===== src/rtl/message_readout.sv =====
// Streams MSG_LEN bytes of d_memory from address 0 to a valid/ready consumer and flags illegal chars.
// Latency: 2+READ_LATENCY cycles per byte with ready high; byte_out/byte_index hold while valid && !ready.
module message_readout #(
  parameter int ADDR_WIDTH   = 8,
  parameter int MSG_LEN      = 32,
  parameter int READ_LATENCY = 1
) (
  input  logic                  clk,
  input  logic                  reset,
  input  logic                  start_flag,
  output logic                  done_flag,
  output logic [ADDR_WIDTH-1:0] address,
  input  logic [7:0]            data_out,
  output logic [7:0]            byte_out,
  output logic                  byte_valid,
  input  logic                  byte_ready,
  output logic [ADDR_WIDTH-1:0] byte_index,
  output logic                  invalid_char_flag
);

  localparam int CW = (READ_LATENCY > 1) ? $clog2(READ_LATENCY) : 1;
  localparam logic [ADDR_WIDTH-1:0] LAST_IDX  = ADDR_WIDTH'(MSG_LEN - 1);
  localparam logic [CW-1:0]         LAST_WAIT = CW'(READ_LATENCY - 1);

  typedef enum logic [2:0] {IDLE, ISSUE, WAIT, PRESENT, DONE} state_t;

  state_t                state_q, state_d;
  logic [ADDR_WIDTH-1:0] addr_q, addr_d;
  logic [ADDR_WIDTH-1:0] idx_q, idx_d;
  logic [7:0]            byte_q, byte_d;
  logic                  inv_q, inv_d;
  logic [CW-1:0]         cnt_q, cnt_d;

  logic transfer;
  logic wait_last;
  logic byte_legal;
  logic last_byte;

  assign transfer   = (state_q == PRESENT) && byte_ready;
  assign wait_last  = (state_q == WAIT) && (cnt_q == LAST_WAIT);
  assign last_byte  = (idx_q == LAST_IDX);
  assign byte_legal = ((data_out >= 8'h61) && (data_out <= 8'h7A)) || (data_out == 8'h20);

  always_ff @(posedge clk or posedge reset) begin
    if (reset) begin
      state_q <= IDLE;
    end else begin
      state_q <= state_d;
    end
  end

  always_comb begin
    state_d = state_q;
    case (state_q)
      IDLE:    if (start_flag) state_d = ISSUE;
      ISSUE:   state_d = WAIT;
      WAIT:    if (wait_last) state_d = PRESENT;
      PRESENT: if (transfer) state_d = last_byte ? DONE : ISSUE;
      DONE:    if (!start_flag) state_d = IDLE;
      default: state_d = IDLE;
    endcase
  end

  always_comb begin
    byte_valid = (state_q == PRESENT);
    done_flag  = (state_q == DONE);
  end

  // The read address is loaded on entry to ISSUE so the RAM registers it at the end of ISSUE.
  always_comb begin
    addr_d = addr_q;
    idx_d  = idx_q;
    byte_d = byte_q;
    inv_d  = inv_q;
    cnt_d  = cnt_q;
    case (state_q)
      IDLE: begin
        if (start_flag) begin
          idx_d  = '0;
          addr_d = '0;
          inv_d  = 1'b0;
          cnt_d  = '0;
        end
      end
      ISSUE: cnt_d = '0;
      WAIT: begin
        if (wait_last) begin
          cnt_d  = '0;
          byte_d = data_out;
          if (!byte_legal) inv_d = 1'b1;
        end else begin
          cnt_d = cnt_q + 1'b1;
        end
      end
      PRESENT: begin
        if (transfer && !last_byte) begin
          idx_d  = idx_q + 1'b1;
          addr_d = idx_q + 1'b1;
        end
      end
      default: ;
    endcase
  end

  always_ff @(posedge clk or posedge reset) begin
    if (reset) begin
      addr_q <= '0;
      idx_q  <= '0;
      byte_q <= '0;
      inv_q  <= 1'b0;
      cnt_q  <= '0;
    end else begin
      addr_q <= addr_d;
      idx_q  <= idx_d;
      byte_q <= byte_d;
      inv_q  <= inv_d;
      cnt_q  <= cnt_d;
    end
  end

  assign address           = addr_q;
  assign byte_out          = byte_q;
  assign byte_index        = idx_q;
  assign invalid_char_flag = inv_q;

endmodule


===== config.mk =====
export PLATFORM = asap7
export DESIGN_NAME = message_readout
export DESIGN_NICKNAME = d
export VERILOG_FILES = /design/src/rtl/message_readout.sv
export SDC_FILE = /design/constraint.sdc
export NUM_CORES = 1
export LEC_CHECK = 0
export BUFFER_PORTS_ARGS = -buffer_cell BUFx2_ASAP7_75t_R
export CAP_MARGIN = 15
export CORE_MARGIN = 2
export CORE_UTILIZATION = 52
export CORNER = BC
export DETAILED_ROUTE_END_ITERATION = 6
export PLACE_DENSITY = 0.8
export SLEW_MARGIN = 15
export SYNTH_ARGS = -nofsm -noshare
export SYNTH_HDL_FRONTEND = slang
export SYNTH_SLANG_ARGS = --single-unit

===== constraint.sdc =====
# times in ps, capacitances in fF
create_clock -name clk -period 250 [get_ports clk]
set_input_delay 37.5 -clock clk [delete_from_list [all_inputs] [get_ports clk]]
set_output_delay 37.5 -clock clk [all_outputs]
set_load 2 [all_outputs]

; ---- Word-level counts from Yosys, hierarchy flattened
; Index checks and enable logic that the tools add are counted.
[totals]
ff_bits = 21
input_bits = 12
out_inout_bits = 27
word_cells = 52
[classes]
n_addsub = 2
magnitude_cmp = 2
n_eq_ne = 12
n_mux = 15
bitwise = 1
reduce_logical = 15
[ops]
columns = operator, count
row1 = 2-to-1 mux 8 bit, 2
row2 = one-hot mux 8 bit (2 select lines), 1
row3 = 2-to-1 mux 3 bit, 5
row4 = one-hot mux 3 bit (5 select lines), 1
row5 = adder 8 x 1 -> 8 bit (second input constant), 1
row6 = == test 8 x 5 -> 1 bit (second input constant), 1
row7 = == test 8 x 6 -> 1 bit (second input constant), 1
row8 = >= comparator 8 x 7 -> 1 bit (second input constant), 1
row9 = <= comparator 8 x 7 -> 1 bit (second input constant), 1
row10 = inequality test 2 bit (second input constant), 4
row11 = AND reduction 4 bit, 2
row12 = == test 3 x 2 -> 1 bit (second input constant), 2
row13 = logical AND 1 bit, 4
row14 = 2-to-1 mux 1 bit, 4
row15 = inequality test 2 x 1 -> 1 bit (second input constant), 2
row16 = AND reduction 2 bit, 2
row17 = nonzero test 2 bit, 2
row18 = == test 3 x 1 -> 1 bit (second input constant), 1
row19 = == test 3 bit (second input constant), 1
row20 = zero test 3 bit, 1
row21 = one-hot mux 1 bit (3 select lines), 1
row22 = AND reduction 3 bit, 1
row23 = nonzero test 3 bit, 1
row24 = one-hot mux 1 bit (2 select lines), 1
row25 = other kinds (4), 4

; ---- Depth between registers and ports, before layout
; Gate-level depths: netlist of run 1.
[logic_depth]
word_depth = 6
depth_mapped = 7
ltp_nobuf = 6

; ---- Least setup slack after synthesis of run 1
; OpenSTA, ideal clock, no wires.
[synth_timing]
path_type = register -> register
startpoint = register state_q[2]
endpoint = register idx_q[2], in the netlist byte_index[2]
setup_ps = 15.5
t_arrival_ps = 180.5
t_required_ps = 234.5
slack_ps = 54.1
path_stages_with_launch = 8
n_path_buf = 1
synth_period_minus_slack_ps = 195.9
cell_sequence = DFFASRHQNx1 INVx1 OR3x1 BUFx2 INVx2 AO21x1 OR4x2 OAI21x1
[synth_between]
elab_chain_cells = 5
elab_cells_between_ends = 9
cone_classes = eq/ne (3) / mux (1) / reduce/logical (5)
[synth_rtl]
columns = item, line
row1 = start: declaration, 27  ; state_t state_q, state_d;
row2 = start signal: assignment, 48  ; state_q <= state_d;
row3 = == test 3 x 2 -> 1 bit (*), -
row4 = named net byte_valid, 15  ; output logic byte_valid,
row5 = logical AND 1 bit, 39  ; assign transfer = (state_q == PRESENT) && byte_ready;
row6 = logical AND 1 bit, 96  ; if (transfer && !last_byte) begin
row7 = inequality test 2 x 1 -> 1 bit (no line), -
row8 = AND reduction 3 bit (no line), -
row9 = end signal: assignment, 114  ; idx_q <= idx_d;
row10 = end: declaration, 29  ; logic [ADDR_WIDTH-1:0] idx_q, idx_d;
; The timed path passes the listed nets; every way through them passes the cells marked *.
; A chain may end at the register's enable or synchronous reset.

; ---- Worst setup path in the final report of run 1
[layout_timing]
startpoint = register state_q[2]
endpoint = output byte_valid
[layout_between]
elab_chain_cells = 1
[layout_rtl]
columns = item, line
row1 = == test 3 x 2 -> 1 bit, 65  ; byte_valid = (state_q == PRESENT);
row2 = end: declaration, 15
; No other way between the ends.

==> flow_summary_export.csv, run 1 <==
group,metric,value,unit
drt,viasPerCell,6.03,
layout,nNetsFinal,202,
synthesis,async_flop_share,100,%
place,dpl.cell_count,225,
synthesis,netlist_top_cells_area,"DFFASRHQNx1 (43%), INVx1 (7.5%), OA21x2 (6.4%)",
layout,fillCellCount,164,
critical_path,crit_fanout,8,
sta,setup_violations,0,
floorplanning,core,30.9,µm²
global_routing,grt_pass1_wl,597,µm
place,place_congestion,0.517,
clocking,cts_setup_buffers,0,
synthesis,synth_ff_type,"DFFASRHQNx1",
drt,ant_nets,0,
global_routing,groute.usage.overall,4.63,%
drt,drc_errors,0,
synthesis,yosysTopAreaCell,"DFFASRHQNx1",
pwr,power_density,29600,mW/mm²
drt,drtIter0Drc,24,
synthesis,synth-seq-cells,20,
drt,avgRoutedWirePerCell,1.60,µm
sta,tns,0,ps
sta,fin_skew,2.89,ps
synthesis,synthDistinctLibCells,24,
global_routing,grt_max_degree,21,
synthesis,yosysMostFrequentCell,"INVx1",
clocking,cts_buffers,3,
place,hpwl,306,µm
synthesis,syn_inst,141,
sta,slew_viol_final,0,
critical_path,critPathArrivalTime,192,ps
layout,instances_no_fill,229,
clocking,cts_tree,"done",
sta,hold_ws,15.3,ps
layout,area_growth_syn_to_layout,23.0,%
floorplanning,rows,20,
outcome,status,"completed",
synthesis,synthTopCellsByCount,"INVx1 (30), DFFASRHQNx1 (20), BUFx2 (12), NAND2x1 (12), OA21x2 (11)",
critical_path,critPathLaunchType,"register",
critical_path,crit_path_end_kind,"primary output",
clocking,cts_num_sinks,20,
synthesis,syn_area,17.6,µm²
sta,rsz0062_at_grt,"no",
global_routing,grt_pass1_vias,1258,
critical_path,worstSetupPathType,"register to primary output",
floorplanning,start_util,56.8,%
pwr,ir_drop,15.6,mV
critical_path,cpPeakStageDelay,61,ps
sta,min_period,229,ps
clocking,cts_resized,0,
layout,insertedDiodeCount,0,
pwr,leakage,0.0105,µW
synthesis,yosysWarnings,1,
floorplanning,dieArea,96.3,µm²
sta,tightest_slew,122,ps
critical_path,slowest_stage,"DFFASRHQNx1",
clocking,htreeDepth,1,
floorplanning,die_h,9.81,µm
drt,wirelength,366,µm
place,io_buffers,38,
global_routing,grt_overflow,0,
critical_path,crit_chain,"INVx1 -> OR3x1 -> INVx2 -> BUFx2",
floorplanning,pin_count,39,
critical_path,reg2reg_slack,40,ps
synthesis,avgSynthCellArea,0.125,µm²
synthesis,synth_top_area_share,43.2,%
flow_run,cap_violations,0,
sta,clock.fmax,4360,MHz
drt,via_count,1380,
clocking,clockBufferDepth,2,
drt,firstDrtPassIters,4,
sta,finalCritPeriodShare,91.7,%
clocking,ctsRootBufferMaster,"BUFx2",
synthesis,yosysSeqAreaShare,43.2,%
clocking,clkLatencyLatePin,35,ps
critical_path,required,213,ps
clocking,clkTransAtPathRegs,27,ps
floorplanning,die_w,9.81,µm
min_path,min_path_type,"input port to register",
clocking,postCtsHoldBufs,0,
sta,maxSlewHeadroom,61.9,%
sta,hold_viol,0,
layout,drive_gt1_share,32.3,%
-- path summary, 6_finish.rpt --
check,start,endpoint,cells after the start
max,state_q[2],byte_valid,4
min,data_out[5],byte_out[5],2
max reg2reg,state_q[2],byte_index[2],6
min reg2reg,byte_index[4],byte_index[4],1
max in group asynchronous,reset,byte_index[5],2
min in group asynchronous,reset,byte_out[7],2
-- area by class of cell --
| type | count | area [µm²] | area share [%] |
|---|---|---|---|
| multi-input combinational | 76 | 7.55 | 35.0 |
| inverter | 31 | 1.37 | 6.34 |
| timing repair buffer | 38 | 2.77 | 12.8 |
| tap | 40 | 1.17 | 5.40 |
| clock inverter | 1 | 0.0729 | 0.337 |
| clock buffer | 3 | 0.219 | 1.01 |
| sequential | 20 | 7.58 | 35.1 |
| tie | 20 | 0.875 | 4.05 |
-- cell families (layout without fill, tap and decap cells) --
group | Yosys count | count (layout) | synth area share [%]
other | 1 | 20 | 0.249
flip-flops | 20 | 20 | 43.2
buffers and inverters | 44 | 73 | 13.6
AND/OR/NAND/NOR | 45 | 45 | 24.6
AO/OA/AOI/OAI | 31 | 31 | 18.3
-- worst max-delay path, delay by kind of cell, from the launching register on --
| family | cells | cell delay, ps |
|---|---|---|
| and+or+nand+nor | 1 | 40 |
| buffers and inverters | 3 | 55 |
| DFF | 1 | 61 |
-- flip-flops by register name (all words and copies together) (netlist names) --
signal             flops
byte_out               8
state_q                3
byte_index             8
invalid_char_flag      1
-- metrics by stage --
stage | utilization, % | total power [µW] | setup slack [ps] | cell area (µm²)
after CTS | 69.9 | 645 | 20.7 | 21.6
after global placement | 69.0 | 583 | 50.5 | 21.3
final | 69.9 | 639 | 20.6 | 21.6
after detailed placement | 69.0 | 589 | 45.6 | 21.3
after floorplan | - | 523 | 54.1 | 18.4
after global routing | 69.9 | 667 | 14.5 | 21.6
-- where the power goes --
group | internal [µW] | switching (µW)
Combinational | 163 | 181
Sequential | 180 | 57.4
Clock | 18.6 | 38.8
-- placed cells by master, fill, tap and decap left out, drive strengths merged --
cell / count
BUF: 41
INV: 32
DFFASRHQN: 20
TIEHI: 20
NAND2: 12
OA21: 11
OR3: 9
AO21: 9
OAI21: 7
AND3: 5
OR4: 5
AND4: 3
NOR2: 3
AND2: 3
OR5: 2
AND5: 2
AOI21: 2
NOR3: 1
OA211: 1
AO22: 1
-- layer usage --
layer	part of all wire (%)	track usage (%)	wire length, µm
M2	34	9.66	123
M3	48	9.34	177
M4	11	1.41	42
M5	6.3	2.11	23
M6	0	0	0
M7	0	0	0
(Power assumes the default switching activity.)
==> run 2: changes to the inputs <==
Settings changed: ABC_AREA set to 1, CORE_UTILIZATION 52 to 54, PLACE_DENSITY 0.8 to 0.81.
==> flow_summary_export.csv, run 2 <==
group,metric,value,unit
drt,viasPerCell,5.64,
floorplanning,dieArea,105,µm²
critical_path,critPathArrivalTime,203,ps
min_path,min_path_type,"input port to register",
synthesis,yosysWarnings,1,
clocking,clkLatencyLatePin,35,ps
critical_path,worstSetupPathType,"register to primary output",
critical_path,crit_path_end_kind,"primary output",
synthesis,synth_ff_type,"DFFASRHQNx1",
global_routing,grt_pass1_vias,1423,
synthesis,synthDistinctLibCells,26,
sta,clock.fmax,4160,MHz
sta,setup_ws,9.67,ps
sta,min_period,240,ps
clocking,htreeDepth,1,
synthesis,netlist_top_cells_area,"DFFASRHQNx1 (36%), OAI21x1 (7.7%), NOR2x1 (7.0%)",
synthesis,syn_inst,165,
clocking,cts_resized,0,
clocking,cts_tree,"done",
critical_path,crit_path_start,"state_q[1]",
synthesis,syn_area,21.1,µm²
place,place_congestion,0.508,
critical_path,reg2reg_slack,46,ps
layout,multi_input_area,10.8,µm²
layout,insertedDiodeCount,0,
pwr,swShare,48.1,%
drt,drc_errors,0,
synthesis,yosysSeqAreaShare,35.9,%
layout,seqCellArea,7.58,µm²
sta,hold_viol,0,
synthesis,async_flop_share,100,%
clocking,postCtsHoldBufs,0,
drt,ant_nets,0,
critical_path,crit_fanout,7,
floorplanning,rows,22,
drt,avgRoutedWirePerCell,1.55,µm
pwr,finalPower,682,µW
synthesis,synth-seq-cells,20,
floorplanning,core,36.6,µm²
global_routing,grt_pass1_wl,646,µm
clocking,cts_num_sinks,20,
min_path,hold_start,"data_out[2]",
place,io_buffers,38,
outcome,status,"completed",
critical_path,cp_top_family,"flip-flops",
pwr,p_int,354,µW
sta,setup_violations,0,
flow_run,cap_violations,0,
global_routing,grt_max_degree,21,
pwr,leakage,0.0121,µW
synthesis,yosysTopAreaCell,"DFFASRHQNx1",
critical_path,cpPeakStageDelay,62,ps
layout,nNetsFinal,226,
global_routing,grt_overflow,0,
layout,drive_gt1_share,30.0,%
pwr,p_comb_share,58.6,%
sta,slew_viol_final,0,
drt,firstDrtPassIters,2,
sta,fin_skew,2.69,ps
synthesis,yosysMostFrequentCell,"INVx1",
floorplanning,start_util,57.8,%
critical_path,crit_buf_inv,2,
sta,finalCritPeriodShare,96.1,%
floorplanning,die_h,10.3,µm
sta,rsz0062_at_grt,"no",
sta,tns,0,ps
sta,tightest_slew,125,ps
critical_path,critPathLaunchType,"register",
layout,final_cell_mix,"BUFx2 (41), INVx1 (31), DFFASRHQNx1 (20), TIEHIx1 (20), NOR2x1 (17)",
pwr,p_seq_share,30.7,%
clocking,cts_setup_buffers,0,
place,hpwl,337,µm
pwr,ir_drop,6.50,mV
layout,fillCellCount,223,
floorplanning,pin_count,39,
sta,maxSlewHeadroom,61.0,%
synthesis,synthTopCellsByCount,"INVx1 (31), DFFASRHQNx1 (20), NOR2x1 (17)",
floorplanning,die_w,10.3,µm
clocking,clkTransAtPathRegs,26,ps
clocking,ctsRootBufferMaster,"BUFx2",
clocking,clockBufferDepth,2,
layout,mostFrequentLayoutCell,"BUFx2",
drt,drtIter0Drc,32,
pwr,p_sw,328,µW
place,pre_cts_slack,51.1,ps
drt,wirelength,398,µm
drt,via_count,1449,
critical_path,required,213,ps
layout,area_growth_syn_to_layout,20.2,%
global_routing,groute.usage.overall,4.76,%
synthesis,avgSynthCellArea,0.128,µm²
pwr,power_density,26800,mW/mm²
critical_path,slowest_stage,"DFFASRHQNx1",
critical_path,rr_startpoint,"state_q[1]",
critical_path,crit_chain,"NOR2x2 -> NAND2x2 -> INVx1 -> BUFx2",
clocking,cts_buffers,3,
pwr,p_clk_share,10.7,%
synthesis,synth_top_area_share,35.9,%
run 2: changes by cell type after synthesis, moves of 3 or more:
cell	delta
NOR2x1	+14
OAI21x1	+7
OR4x1	-3
NOR3x1	+5
OR3x1	-9
AND3x1	-4
NAND2x2	+5
AO21x1	+4
NOR2x2	+4
NAND3x1	+6
OA21x2	-8
run 2: path summary, 6_finish.rpt:
| check | endpoint | depth (start not counted) |
|---|---|---|
| worst max register to register | byte_index[1] | 7 |
| worst max-delay path | byte_valid | 4 |
| max in group asynchronous | byte_index[6] | 2 |
| worst min-delay path | byte_out[2] | 2 |
| worst min register to register | invalid_char_flag | 2 |
| min in group asynchronous | byte_out[2] | 2 |
run 2: stage by stage:
step / utilization (%) / hold WS (ps) / instance area, µm² / instances
global route: 69.5 / 13.1 / 25.4 / 257
finish: 69.5 / 13.9 / 25.4 / 257
detailed placement: 68.4 / 47.3 / 25.0 / 253
floorplan: - / 39.1 / 22.0 / 184
CTS: 69.5 / 13.6 / 25.4 / 257
global placement: 68.4 / 47.0 / 25.0 / 253
run 2: cells by family (layout without fill, tap and decap cells):
| family | count (synthesis) | in the layout | synth area share [%] |
|---|---|---|---|
| other | 1 | 20 | 0.207 |
| and+or+nand+nor | 58 | 58 | 31.8 |
| AOI/OAI and AO/OA | 36 | 36 | 17.9 |
| buffers and inverters | 48 | 77 | 12.7 |
| DFF | 20 | 20 | 35.9 |
| xor gates and xnor gates | 2 | 2 | 1.52 |
run 2: power groups by stage:
stage / logic [µW] / clock network, µW / registers, µW
final: 399 / 72.8 / 210
after global routing: 421 / 76.6 / 213
after CTS: 404 / 73.4 / 210
after detailed placement: 402 / 0 / 213
after global placement: 399 / 0 / 211
after floorplan: 348 / 0 / 202
run 2: routing by layer:
layer	GRT usage, %	routed length (µm)	share of wire [%]	vias to the layer above
M3	9.70	198	50	78
M2	9.99	142	36	770
M5	1.42	21	5.3	0
M4	1.97	36	9.0	23
M7	0	0	0	-
M1	-	-	-	578
M6	0	0	0	0
run 2: cell type report:
cell class | instances | area share (%)
multi-input cells | 96 | 42.6
well taps | 44 | 5.05
repair buffers | 39 | 11.5
tie cells | 20 | 3.44
clock buffers | 4 | 1.55
inverters | 34 | 6.03
flip-flops and latches | 20 | 29.9
